$ cat src/rtl/pdm_audio_capture_pkg.sv
// Shared helpers for the PDM audio capture block.
package pdm_audio_capture_pkg;

  // Bits needed to index n items, never less than one.
  function automatic int unsigned min1_clog2(input int unsigned n);
    return (n <= 1) ? 1 : $clog2(n);
  endfunction

endpackage

$ cat src/rtl/pdm_audio_capture_chan_acc.sv
// Per-channel ones counter: latches the raw bit, accumulates, and captures the
// count into pcm at the window boundary.
module pdm_chan_acc #(
  parameter int unsigned CNT_W = 7
) (
  input  logic             clk,
  input  logic             rst,
  input  logic             en,
  input  logic             sel,
  input  logic             din,
  input  logic             boundary,
  output logic             bit_out,
  output logic [CNT_W-1:0] pcm
);

  logic [CNT_W-1:0] acc;
  logic [CNT_W-1:0] sum;

  // Running count including this edge's bit when this channel is sampled.
  assign sum = acc + CNT_W'(sel & din);

  // Accumulate, capture on the boundary and restart the window on the same edge.
  always_ff @(posedge clk) begin
    if (rst) begin
      acc     <= '0;
      pcm     <= '0;
      bit_out <= 1'b0;
    end else if (en) begin
      if (sel) begin
        bit_out <= din;
      end
      if (boundary) begin
        pcm <= sum;
        acc <= '0;
      end else begin
        acc <= sum;
      end
    end
  end

endmodule

$ cat src/rtl/pdm_audio_capture.sv
// Demultiplexes a slot-interleaved 1-bit audio stream into CHANNELS channels
// and decimates each by counting ones over DECIM frames.
module pdm_audio_capture
  import pdm_audio_capture_pkg::*;
#(
  parameter  int unsigned CHANNELS = 2,
  parameter  int unsigned DECIM    = 64,
  localparam int unsigned CNT_W    = $clog2(DECIM + 1),
  localparam int unsigned SLOT_W   = min1_clog2(CHANNELS)
) (
  input  logic                      clk,
  input  logic                      rst,
  input  logic                      en,
  input  logic                      din,
  output logic [SLOT_W-1:0]         slot,
  output logic                      frame_start,
  output logic [CHANNELS-1:0]       bit_out,
  output logic [CHANNELS*CNT_W-1:0] pcm,
  output logic                      pcm_valid
);

  localparam int unsigned FRAME_W = min1_clog2(DECIM);

  logic [FRAME_W-1:0] frame_cnt;
  logic               last_slot;
  logic               last_frame;
  logic               boundary;

  // Window-end detection; boundary only fires on an enabled edge.
  assign last_slot   = (slot == SLOT_W'(CHANNELS - 1));
  assign last_frame  = (frame_cnt == FRAME_W'(DECIM - 1));
  assign boundary    = en & last_slot & last_frame;
  assign frame_start = en & (slot == '0);

  // Slot index wraps after the last channel of each frame.
  always_ff @(posedge clk) begin
    if (rst) begin
      slot <= '0;
    end else if (en) begin
      slot <= last_slot ? '0 : slot + SLOT_W'(1);
    end
  end

  // Frame counter advances once per completed frame and wraps per window.
  always_ff @(posedge clk) begin
    if (rst) begin
      frame_cnt <= '0;
    end else if (en && last_slot) begin
      frame_cnt <= last_frame ? '0 : frame_cnt + FRAME_W'(1);
    end
  end

  // One-cycle strobe following the edge that closes a window.
  always_ff @(posedge clk) begin
    if (rst) begin
      pcm_valid <= 1'b0;
    end else begin
      pcm_valid <= boundary;
    end
  end

  for (genvar c = 0; c < CHANNELS; c++) begin : g_chan
    pdm_chan_acc #(
      .CNT_W(CNT_W)
    ) u_acc (
      .clk     (clk),
      .rst     (rst),
      .en      (en),
      .sel     (slot == SLOT_W'(c)),
      .din     (din),
      .boundary(boundary),
      .bit_out (bit_out[c]),
      .pcm     (pcm[c*CNT_W +: CNT_W])
    );
  end

endmodule

$ cat config.mk
export PLATFORM = asap7
export DESIGN_NAME = pdm_audio_capture
export DESIGN_NICKNAME = d
export VERILOG_FILES = /design/src/rtl/pdm_audio_capture_pkg.sv /design/src/rtl/pdm_audio_capture_chan_acc.sv /design/src/rtl/pdm_audio_capture.sv
export SDC_FILE = /design/constraint.sdc
export NUM_CORES = 1
export LEC_CHECK = 0
export ABC_CLOCK_PERIOD_IN_PS = 190
export BUFFER_PORTS_ARGS = -buffer_cell BUFx2_ASAP7_75t_R
export CORE_MARGIN = 0.5
export CORE_UTILIZATION = 57
export CORNER = BC
export CTS_CLUSTER_DIAMETER = 50
export DETAILED_ROUTE_END_ITERATION = 10
export MAX_ROUTING_LAYER = M5
export PLACE_DENSITY = 0.76
export SYNTH_ARGS = -nofsm -noshare
export SYNTH_HDL_FRONTEND = slang
export SYNTH_SLANG_ARGS = --single-unit
$ cat constraint.sdc
# times in ps, capacitances in fF
create_clock -name clk -period 190 [get_ports clk]
set_input_delay 38 -clock clk [delete_from_list [all_inputs] [get_ports clk]]
set_output_delay 38 -clock clk [all_outputs]
set_load 2 [all_outputs]
Yosys cells after proc, flatten, opt, wreduce, memory -nomap -nowiden
Index checks and enable logic that the tools add are counted.
{"block": "classes", "n_addsub": 4, "eq_ne": 1, "n_mux": 4, "bitwise_logic": 6, "reduce_logical": 4}
{"cell": "$add A7 B7 Y7", "count": 2}
{"cell": "$mux W7", "count": 2}
{"cell": "$add A6 B1 Y6 const B", "count": 1}
{"cell": "$eq A6 B6 Y1 const B", "count": 1}
{"cell": "$mux W6", "count": 1}
{"cell": "$reduce_and A2 Y1", "count": 3}
{"cell": "$and A1 B1 Y1", "count": 5}
{"cell": "$add A1 B1 Y1 const B", "count": 1}
{"cell": "$logic_and A1 B1 Y1", "count": 1}
{"cell": "$mux W1", "count": 1}
{"cell": "$not A1 Y1", "count": 1}
{"block": "word_totals", "regBits": 38, "input_bits": 4, "out_inout_bits": 19, "elab_cells": 28}

Longest topological paths before layout
Gate-level depths: netlist of run 1.
{"block": "depth", "ltp_word": 4, "depth_mapped": 7, "mapped_depth_nobuf": 4}

By module
A second synthesis of run 1 with hierarchy kept.
{"block": "hier_totals", "cells_unflattened": 245, "hier_area_um2": 30.385}
{"mod": "pdm_chan_acc", "n_inst": 2, "cells_per_inst": 105, "area_each_um2": 12.758}
{"mod": "pdm_audio_capture", "n_inst": 1, "cells_per_inst": 35, "area_each_um2": 4.870}

Worst setup path after synthesis of run 1
OpenSTA, ideal clock, no wires.
{"block": "synth_timing", "path_type": "reg2reg", "start": "register frame_cnt[3]", "end": "register g_chan[0].u_acc.pcm[0]", "setup_ps": 14.4, "t_arrival_ps": 168.5, "t_required_ps": 175.6, "path_slack_ps": 7.1, "path_stages_with_launch": 7, "path_buffers": 2, "synth_period_minus_slack_ps": 182.9, "path_cell_list": "DFFHQNx1 OR2x2 OR5x1 OR3x1 BUFx6f BUFx12f OAI22x1"}
{"block": "synth_between", "elab_chain_cells": 3}
{"element": "start, declared", "line_no": "pdm_audio_capture.sv:24", "text": "logic [FRAME_W-1:0] frame_cnt;"}
{"element": "start signal, assigned", "line_no": "pdm_audio_capture.sv:49", "text": "frame_cnt <= last_frame ? '0 : frame_cnt + FRAME_W'(1);"}
{"element": "$eq A6 B6 Y1", "line_no": "pdm_audio_capture.sv:31", "text": "assign last_frame = (frame_cnt == FRAME_W'(DECIM - 1));"}
{"element": "$and A1 B1 Y1", "line_no": "pdm_audio_capture.sv:32", "text": "assign boundary = en & last_slot & last_frame;"}
{"element": "$reduce_and A2 Y1 (no source line)"}
{"element": "end signal, assigned", "line_no": "pdm_audio_capture_chan_acc.sv:33", "text": "pcm <= sum;"}
{"element": "end, declared", "line_no": "pdm_audio_capture_chan_acc.sv:13", "text": "output logic [CNT_W-1:0] pcm"}
Every way passes these cells.
A chain may end at the register's enable or synchronous reset.

Final worst setup path of run 1
{"block": "layout_timing", "start": "register frame_cnt[0]", "end": "register g_chan[0].u_acc.pcm[6]"}
The elaborated chain is that of the path after synthesis.

==> metrics.md, run 1 <==
| Metric | Value |
|---|---|
| Detail Route Antenna Nets | 0 |
| Max Slew Vio Count | 0 |
| Final clock skew | 3.59 ps |
| Fmax | 5390 MHz |
| Total CTS buffers | 5 |
| Synth Cell Area | 28.4 um2 |
| RSZ-0062 raised after global routing | false |
| GR Util All Layers | 0.117 |
| Die height | 8.06 um |
| Leakage power total | 0.0196 uW |
| GR peak layer | M2 |
| Critical Path End | g_chan[0].u_acc.pcm[6] |
| Synth Register Bits | 38 |
| Worst reg-to-reg path cell count | 5 |
| CP Launch Type | flop |
| Worst EP required | 217 ps |
| Detailed Routing Iterations Pass 1 | 4 |
| Largest net degree at the start of global routing | 17 |
| Synth area leader | DFFHQNx1 |
| Register clock-pin slew on the reported worst setup and hold paths | 26 ps |
| Initial Util | 0.577 |
| Final hold violation count | 0 |
| Layout area overhead | 12.1% |
| Ant diodes | 0 |
| Clock Latency Late Sink | 39 ps |
| Post-DP HPWL | 325 um |
| Register area share after synthesis | 0.390 |
| Most frequent cells in the layout | 37 x DFFHQNx1, 35 x INVx1, 28 x BUFx2 |
| Post-route minimum period | 185 ps |
| Synth Net Count | 214 |
| Die Area | 65.0 um2 |
| Global route overflow | 0 |
| IO Port Bufs | 22 |
| Iter 0 DRT Violations | 39 |
| Core Region | 49.3 um2 |
| Synth top area share | 0.390 |
| Global-route wire length before repair | 751 um |
| Hold-fix buffers at CTS | 0 |
| CTS Root Cell | BUFx2 |
| Crit Path Class | flop to flop |
| Final hold slack | 25.6 ps |
| M2 GRT Util | 0.190 |
| Nets | 239 |
| Syn avg cell area | 0.135 um2 |
| Ratio of cells with drive above 1 in the final layout | 0.318 |
| Vias | 1923 |
| CP Max Fanout | 15 |
| I/O pin cnt | 23 |
| YS warnings | 1 |
| Residual DRC | 0 |
| PwrDens | 17300 nW/um2 |
| Peak supply drop | 0.00413 V |
| M4 usage | 0.0303 |
| Crit path launch | frame_cnt[0] |
| GPL Wtd Cong | 0.513 |
| Slew HR | 0.822 |
| Post-DR vias/cell | 6.68 |
| Cells after synthesis | 210 |
| Vias in the first global route | 1804 |
| Leading cell type in the layout, fill and taps excluded | DFFHQNx1 |
| Reg2reg start | frame_cnt[0] |
| Fin Setup TNS | 0 ps |
| Capturing point of the worst reg2reg path | g_chan[0].u_acc.pcm[6] |
| M3 Use GR | 0.189 |
| Worst slew pin tran | 56.9 ps |
| Die X-Extent | 8.06 um |
| HP Class | primary input to flop |
| Top cells by area, synth | DFFHQNx1 39%, XNOR2x2 7.9%, OAI22x1 7.2% |
| Rows | 26 |
| Endpoint class of the critical path | flop |
| Status | complete, no violations |
| Final setup viols | 0 |
| Wirelength per Cell | 1.56 um |
| R2r setup slk | 5 ps |
| Max-cap violations | 0 |
| Period utilization | 0.976 |
| Clock Path Buffers | 2 |
| Synth unique cells | 33 |
| Critical path arrival | 212 ps |
| CTS tree | done |
| Fill cell count | 263 |
| Clock Sinks | 38 |
| Routed WL | 448 um |
| H-tree Lvls | 2 |
-- per-layer routing --
metal / vias up / routed length [um]
M7: - / 0
M6: 0 / 0
M5: 0 / 11
M4: 15 / 36
M3: 95 / 224
M2: 1037 / 176
M1: 776 / -
-- power breakdown --
part | total (uW) | internal, uW | switching, uW
combinational | 55.2 | 22.8 | 32.4
sequential | 308 | 305 | 3.89
clock | 189 | 90.3 | 98.5
total | 552 | 418 | 135
-- cells by family after synthesis --
group	count (synthesis)	synth area share
AOI/OAI and AO/OA	37	0.179
and+or+nand+nor	72	0.248
xor gates and xnor gates	14	0.0789
DFF	38	0.390
buffers and inverters	49	0.105
-- Yosys cell counts, drive strengths merged --
| cell | number |
|---|---|
| NOR2 | 13 |
| INV | 36 |
| OA31 | 1 |
| AO221 | 11 |
| NOR3 | 1 |
| OA21 | 1 |
| AO32 | 1 |
| AND2 | 5 |
| AO22 | 1 |
| OR2 | 4 |
| OR4 | 9 |
| OR5 | 2 |
| AOI21 | 1 |
| XNOR2 | 14 |
| OAI21 | 2 |
| BUF | 13 |
| AND4 | 14 |
| NAND2 | 11 |
| DFFHQN | 38 |
| OR3 | 4 |
| AO21 | 2 |
| AND3 | 9 |
| OAI22 | 14 |
| OA211 | 3 |
-- flip-flops by register name, summed over array words and instances (netlist names) --
signal / count
g_chan.u_acc.pcm: 14
g_chan.u_acc.acc: 14
frame_cnt: 6
g_chan.u_acc.bit_out: 2
pcm_valid: 1
slot: 1
-- worst min path at each step --
stage | start | end | slack (ps) | cells after the start
2_1_floorplan | g_chan[0].u_acc.pcm[0] | g_chan[0].u_acc.pcm[0] | 34 | 1
5_1_grt | en | slot | 24 | 4
3_5_place_dp | g_chan[1].u_acc.pcm[4] | g_chan[1].u_acc.pcm[4] | 35 | 1
6_report | en | slot | 26 | 4
3_3_place_gp | g_chan[1].u_acc.pcm[1] | g_chan[1].u_acc.pcm[1] | 35 | 1
4_1_cts | en | slot | 24 | 4
-- cell type report --
class	instances	area, um2	area share
sequential	38	11.1	0.348
tap	52	1.52	0.0475
clock buffer	8	0.787	0.0247
multi-input combinational	123	14.4	0.451
inverter	36	1.62	0.0507
timing repair buffer	31	2.51	0.0786
-- metrics by stage --
step / cells / worst slack [ps] / instance area (um2) / utilization / total power, uW
2_1_floorplan: 210 / 7.09 / 28.4 / - / 366
3_3_place_gp: 279 / 12.4 / 31.0 / 0.629 / 375
3_5_place_dp: 279 / 10.8 / 31.0 / 0.629 / 375
4_1_cts: 288 / 5.43 / 31.9 / 0.647 / 557
5_1_grt: 288 / 1.02 / 31.9 / 0.647 / 566
6_report: 288 / 4.52 / 31.9 / 0.647 / 552
-- repair_timing --
action,CTS,global route
gates resized for setup,1,0
endpoints found under the setup margin,1,0
setup buffers,1,0
-- critical path, cell delays in order (launching register included) --
cell and delay, ps:
DFFHQNx1 48, OR2x6 25, OR5x1 40, OR3x1 25, BUFx6f 21, OAI22x1 13
(Power assumes the default switching activity.)
==> run 2, diff against run 1 <==
Settings changed: ABC_AREA from default to 1, SLEW_MARGIN from default to 20.
==> metrics.md, run 2 <==
| Metric | Value |
|---|---|
| Clock Latency Late Sink | 39 ps (about the same) |
| Global-route wire length before repair | 754 um (was 751 um) |
| Cells after synthesis | 245 (was 210) |
| CTS tree | done (unchanged) |
| CP Launch Type | flop (unchanged) |
| Main combinational cell family by area after synthesis | simple AND/OR/NAND/NOR gates (unchanged) |
| GPL Wtd Cong | 0.539 (was 0.513) |
| IO Port Bufs | 22 (unchanged) |
| PwrDens | 16000 nW/um2 (was 17300 nW/um2) |
| Fill cell count | 297 (was 263) |
| Synth Register Bits | 38 (unchanged) |
| Vias | 1836 (was 1923) |
| Top cells by area, synth | DFFHQNx1 36%, NAND2x1 15%, AOI21x1 12% (was DFFHQNx1 39%, XNOR2x2 7.9%, OAI22x1 7.2%) |
| Hold-fix buffers at CTS | 0 (unchanged) |
| Regs by FF count | g_chan.u_acc.acc x14, g_chan.u_acc.pcm x14, frame_cnt x6 (unchanged) |
| Global route overflow | 0 (unchanged) |
| Synth area leader | DFFHQNx1 (unchanged) |
| I/O pin cnt | 23 (unchanged) |
| Top-count cell post-synth | NAND2x1 (was DFFHQNx1) |
| Status | complete, no violations (unchanged) |
| Die Area | 70.5 um2 (was 65.0 um2) |
| Post-DR vias/cell | 5.63 (was 6.68) |
| Total CTS buffers | 5 (unchanged) |
| Fin Setup TNS | 0 ps (unchanged) |
| Post-synthesis compound-gate area fraction | 0.152 (was 0.179) |
| Adder-Cell Fraction of Synth Area | 0 (unchanged) |
| Setup bufs post-CTS | 0 (was 1) |
| Period utilization | 0.965 (was 0.976) |
| Synth top area share | 0.355 (was 0.390) |
| Final clock skew | 3.17 ps (was 3.59 ps) |
| Clock Sinks | 38 (unchanged) |
| Vias in the first global route | 1836 (was 1804) |
| Synth unique cells | 28 (was 33) |
| Max Slew Vio Count | 0 (unchanged) |
| Synth Net Count | 249 (was 214) |
| Fmax | 5460 MHz (was 5390 MHz) |
| Ratio of cells with drive above 1 in the final layout | 0.283 (was 0.318) |
| YS warnings | 1 (unchanged) |
| CP Max Fanout | 6 (was 15) |
| Rows | 27 (was 26) |
| Iter 0 DRT Violations | 14 (was 39) |
| Most frequent cells in the layout | 55 x NAND2x1, 40 x INVx1, 37 x DFFHQNx1 (was 37 x DFFHQNx1, 35 x INVx1, 28 x BUFx2) |
| Leakage power total | 0.0218 uW (was 0.0196 uW) |
| Die height | 8.40 um (was 8.06 um) |
| Post-DP HPWL | 320 um (was 325 um) |
| Routed WL | 426 um (was 448 um) |
| Nets | 275 (was 239) |
| Commonest cells in the netlist | 55 x NAND2x1, 40 x INVx1, 38 x DFFHQNx1 (was 38 x DFFHQNx1, 35 x INVx1, 14 x AND4x1, 14 x OAI22x1, 14 x XNOR2x2) |
| Largest net degree at the start of global routing | 17 (unchanged) |
| Ant diodes | 0 (unchanged) |
| Wirelength per Cell | 1.31 um (was 1.56 um) |
| H-tree Lvls | 2 (unchanged) |
| Fin worst setup slack | 6.74 ps (was 4.52 ps) |
| Layout area overhead | 11.2% (was 12.1%) |
| Place WS | 6.97 ps (was 10.8 ps) |
| Ys flop type | DFFHQNx1 (unchanged) |
| Final non-filler cell total | 326 (was 288) |
| Slew HR | 0.833 (was 0.822) |
| Endpoint class of the critical path | flop (unchanged) |
| CTS Root Cell | BUFx2 (unchanged) |
| Die X-Extent | 8.40 um (was 8.06 um) |
| Peak supply drop | 0.00371 V (was 0.00413 V) |
| Register clock-pin slew on the reported worst setup and hold paths | 26 ps (about the same) |
| Register area share after synthesis | 0.355 (was 0.390) |
| HP Class | primary input to flop (unchanged) |
| RSZ-0062 raised after global routing | false (unchanged) |
| Placed Cells | 318 (was 279) |
| Synth Cell Area | 31.2 um2 (was 28.4 um2) |
| Ys async rst share | 0 (unchanged) |
| Worst EP required | 218 ps (was 217 ps) |
| Syn avg cell area | 0.127 um2 (was 0.135 um2) |
| Leading cell type in the layout, fill and taps excluded | NAND2x1 (was DFFHQNx1) |
| Simple logic cell fraction of the synthesized area | 0.328 (was 0.248) |
| Residual DRC | 0 (unchanged) |
| Critical path arrival | 211 ps (was 212 ps) |
| Post-CTS sizing | 0 (was 1) |
| Initial Util | 0.582 (was 0.577) |
| Crit Path Class | flop to flop (unchanged) |
| Core Region | 53.5 um2 (was 49.3 um2) |
| GR Util All Layers | 0.113 (was 0.117) |
| Detail Route Antenna Nets | 0 (unchanged) |
| Max-cap violations | 0 (unchanged) |
| Worst slew pin tran | 53.4 ps (was 56.9 ps) |
| XOR/XNOR Fraction of Synth Area | 0.0514 (was 0.0789) |
| Final hold violation count | 0 (unchanged) |
| Final setup viols | 0 (unchanged) |
| Clock Path Buffers | 2 (unchanged) |
| Detailed Routing Iterations Pass 1 | 3 (was 4) |
| Post-route minimum period | 183 ps (was 185 ps) |
-- run 2: changes by cell type after synthesis, moves of 4 or more --
cell / change
NAND2x1: +45
AOI21x1: +31
AND4x1: -14
OAI22x1: -14
XNOR2x2: -14
AO221x1: -11
XOR2x2: +10
NAND2x2: +9
OR4x1: -6
INVx1: +5
NOR2x1: -4
-- run 2: stage by stage --
step | area (um2) | hold WS (ps) | util | total power, uW
6_report | 34.7 | 16.5 | 0.648 | 554
5_1_grt | 34.7 | 14.1 | 0.648 | 568
4_1_cts | 34.7 | 15.5 | 0.647 | 557
3_5_place_dp | 33.9 | 41.1 | 0.633 | 375
3_3_place_gp | 33.9 | 41.4 | 0.633 | 375
2_1_floorplan | 31.2 | 38.4 | - | 368
-- run 2: cells by family (layout without fill, tap and decap cells) --
kind of cell / after synthesis / in the layout
XOR/XNOR: 10 / 10
AO/OA/AOI/OAI: 41 / 41
flip-flops: 38 / 38
buffers and inverters: 56 / 83
AND/OR/NAND/NOR: 100 / 100
-- run 2: worst paths after layout --
check | startpoint | endpoint | slack, ps | cells after the start
min reg2reg | frame_cnt[5] | frame_cnt[5] | 42 | 1
min | din | g_chan[1].u_acc.bit_out | 17 | 2
max | slot | g_chan[0].u_acc.pcm[5] | 7 | 6
max reg2reg | slot | g_chan[0].u_acc.pcm[5] | 7 | 6
-- run 2: critical path, cell delays in order (launching register included) --
cell	delay, ps
DFFHQNx2	58
NAND2x1	19
NOR3x1	28
NAND2x1	17
XOR2x2	31
NAND2x1	8
AOI21x1	9
-- run 2: area by class of cell --
cell class / count / area [um2] / share of cell area
well taps: 54 / 1.57 / 0.0454
multi-input cells: 151 / 16.6 / 0.478
repair buffers: 32 / 2.65 / 0.0765
flip-flops and latches: 38 / 11.1 / 0.320
clock buffers: 8 / 0.787 / 0.0227
inverters: 43 / 2.00 / 0.0576
-- run 2: where the power goes --
part	total, uW	leakage (uW)	switching, uW	internal (uW)
Combinational	53.6	0.0150	32.8	20.8
Clock	191	0.000576	101	90.3
Sequential	309	0.00629	4.82	305
-- run 2: metal layers --
metal  global-route usage  routed length [um]
M2                  0.199                 189
M3                  0.171                 206
M7                      -                   0
M6                      -                   0
M5                 0.0245                  11
M4                 0.0283                  18
==> run 3, diff against run 2 <==
Settings changed: CORE_UTILIZATION 57 to 59, PLACE_DENSITY 0.76 to 0.78.
==> metrics.md, run 3 (synthesis gave the netlist of run 2 again) <==
| Metric | Value |
|---|---|
| Wirelength per Cell | 1.34 um (was 1.31 um) |
| CP Cell Sequence | NAND2x1 > NOR3x1 > NAND2x1 > XOR2x2 > NAND2x1 > AOI21x1 (unchanged) |
| Top Family by Delay on Critical Path | simple AND/OR/NAND/NOR gates (unchanged) |
| Layout area overhead | 10.9% (was 11.2%) |
| Clock Path Buffers | 2 (unchanged) |
| Worst slew pin tran | 54.5 ps (was 53.4 ps) |
| Clock Sinks | 38 (unchanged) |
| GR peak layer | M2 (unchanged) |
| Residual DRC | 0 (unchanged) |
| Slew HR | 0.830 (was 0.833) |
| Final hold violation count | 0 (unchanged) |
| Vias in the first global route | 1831 (was 1836) |
| I/O pin cnt | 23 (unchanged) |
| Rows | 26 (was 27) |
| CTS tree | done (unchanged) |
| RSZ-0062 raised after global routing | false (unchanged) |
| Die Area | 68.4 um2 (was 70.5 um2) |
| Reg area | 11.1 um2 (unchanged) |
| GPL Wtd Cong | 0.547 (was 0.539) |
| CTS Root Cell | BUFx2 (unchanged) |
| Area of the multi-input gates | 16.6 um2 (unchanged) |
| Max Slew Vio Count | 0 (unchanged) |
| Worst stage delay on the critical path | 58 ps (about the same) |
| Clock Latency Late Sink | 39 ps (about the same) |
| Post-route minimum period | 182 ps (was 183 ps) |
| Ant diodes | 0 (unchanged) |
| CP Max Fanout | 6 (unchanged) |
| Fill cell count | 266 (was 297) |
| Critical Path Most Common Cell | NAND2x1 (unchanged) |
| Routed WL | 435 um (was 426 um) |
| Crit path buf inv count | 0 (unchanged) |
| M4 usage | 0.0271 (was 0.0283) |
| HP Class | primary input to flop (unchanged) |
| Fmax | 5510 MHz (was 5460 MHz) |
| Critical path arrival | 210 ps (was 211 ps) |
| Placed cell area | 33.8 um2 (was 33.9 um2) |
| Most frequent cells in the layout | 55 x NAND2x1, 40 x INVx1, 37 x DFFHQNx1 (unchanged) |
| Iter 0 DRT Violations | 22 (was 14) |
| Global route overflow | 0 (unchanged) |
| Detail Route Antenna Nets | 0 (unchanged) |
| Regs by FF count | g_chan.u_acc.acc x14, g_chan.u_acc.pcm x14, frame_cnt x6 (unchanged) |
| Total CTS buffers | 5 (unchanged) |
| Final clock skew | 3.57 ps (was 3.17 ps) |
| GR Util All Layers | 0.118 (was 0.113) |
| R2r setup slk | 8 ps (was 7 ps) |
| Ratio of cells with drive above 1 in the final layout | 0.283 (unchanged) |
| Die X-Extent | 8.27 um (was 8.40 um) |
| Detailed Routing Iterations Pass 1 | 2 (was 3) |
| Core Region | 50.4 um2 (was 53.5 um2) |
| Design area | 34.6 um2 (was 34.7 um2) |
| CP Launch Type | flop (unchanged) |
| Post-DP HPWL | 342 um (was 320 um) |
| Setup bufs post-CTS | 0 (unchanged) |
| Vias | 1820 (was 1836) |
| Leading cell type in the layout, fill and taps excluded | NAND2x1 (unchanged) |
| Global-route wire length before repair | 768 um (was 754 um) |
| H-tree Lvls | 2 (unchanged) |
| Max-cap violations | 0 (unchanged) |
| Peak supply drop | 0.00447 V (was 0.00371 V) |
| M3 Use GR | 0.178 (was 0.171) |
| Post-DR vias/cell | 5.62 (was 5.63) |
| Period utilization | 0.956 (was 0.965) |
| Status | complete, no violations (unchanged) |
| Register clock-pin slew on the reported worst setup and hold paths | 25 ps (was 26 ps) |
| Fin Setup TNS | 0 ps (unchanged) |
| Die height | 8.27 um (was 8.40 um) |
| Endpoint class of the critical path | flop (unchanged) |
| Largest net degree at the start of global routing | 15 (was 17) |
| Nets | 275 (unchanged) |
| IO Port Bufs | 22 (unchanged) |
| Worst EP required | 219 ps (was 218 ps) |
| Leakage power total | 0.0218 uW (about the same) |
| Final setup viols | 0 (unchanged) |
| Slowest-stage cell, CP | DFFHQNx2 (unchanged) |
| PwrDens | 16000 nW/um2 (about the same) |
| M2 GRT Util | 0.206 (was 0.199) |
| Initial Util | 0.618 (was 0.582) |
| Crit Path Class | flop to flop (unchanged) |
## run 3: changes by cell type in the layout (fill, tap and decap cells not counted)
cell and change:
BUFx3 +1, BUFx6f -1
## run 3: worst register-to-register path, stage by stage, from the launching register on
cell and delay (ps):
DFFHQNx2 58, NAND2x1 19, NOR3x1 28, NAND2x1 19, XOR2x2 31, NAND2x1 9
AOI21x1 9
## run 3: repair_timing
item | 4_1_cts | 5_1_grt
hold buffers | 0 | 0
endpoints found under the setup margin | 0 | 13
endpoints found under the hold margin | 0 | 0
gates resized for setup | 0 | 1
## run 3: layout make-up
cell class | instances | share of cell area
clock buffers | 8 | 0.0228
well taps | 52 | 0.0439
inverters | 43 | 0.0578
flip-flops and latches | 38 | 0.321
repair buffers | 32 | 0.0751
multi-input cells | 151 | 0.479
## run 3: metrics by stage
step	util	hold WS (ps)	setup WS [ps]	std cells	total power, uW
2_1_floorplan	-	38.4	8.09	245	368
3_3_place_gp	0.669	41.3	7.01	316	374
3_5_place_dp	0.669	41.0	6.50	316	374
4_1_cts	0.685	15.8	4.17	324	554
5_1_grt	0.685	14.4	0.951	324	565
6_report	0.685	16.5	8.43	324	553
## run 3: worst paths after layout
path / start / cells after the start / end
max: slot / 6 / g_chan[0].u_acc.pcm[5]
min: din / 2 / g_chan[1].u_acc.bit_out
max reg2reg: slot / 6 / g_chan[0].u_acc.pcm[5]
min reg2reg: frame_cnt[5] / 1 / frame_cnt[5]
## run 3: report_power, final
group          internal (uW)  switching [uW]
Combinational           20.0            32.7
Sequential               305            4.75
Clock                   90.2             100
## run 3: metal layers
layer	share of wire	wire length, um	vias up
M1	-	-	791
M2	0.42	183	953
M3	0.50	218	56
M4	0.044	19	20
M5	0.030	13	0
M6	0	0	0
M7	0	0	-
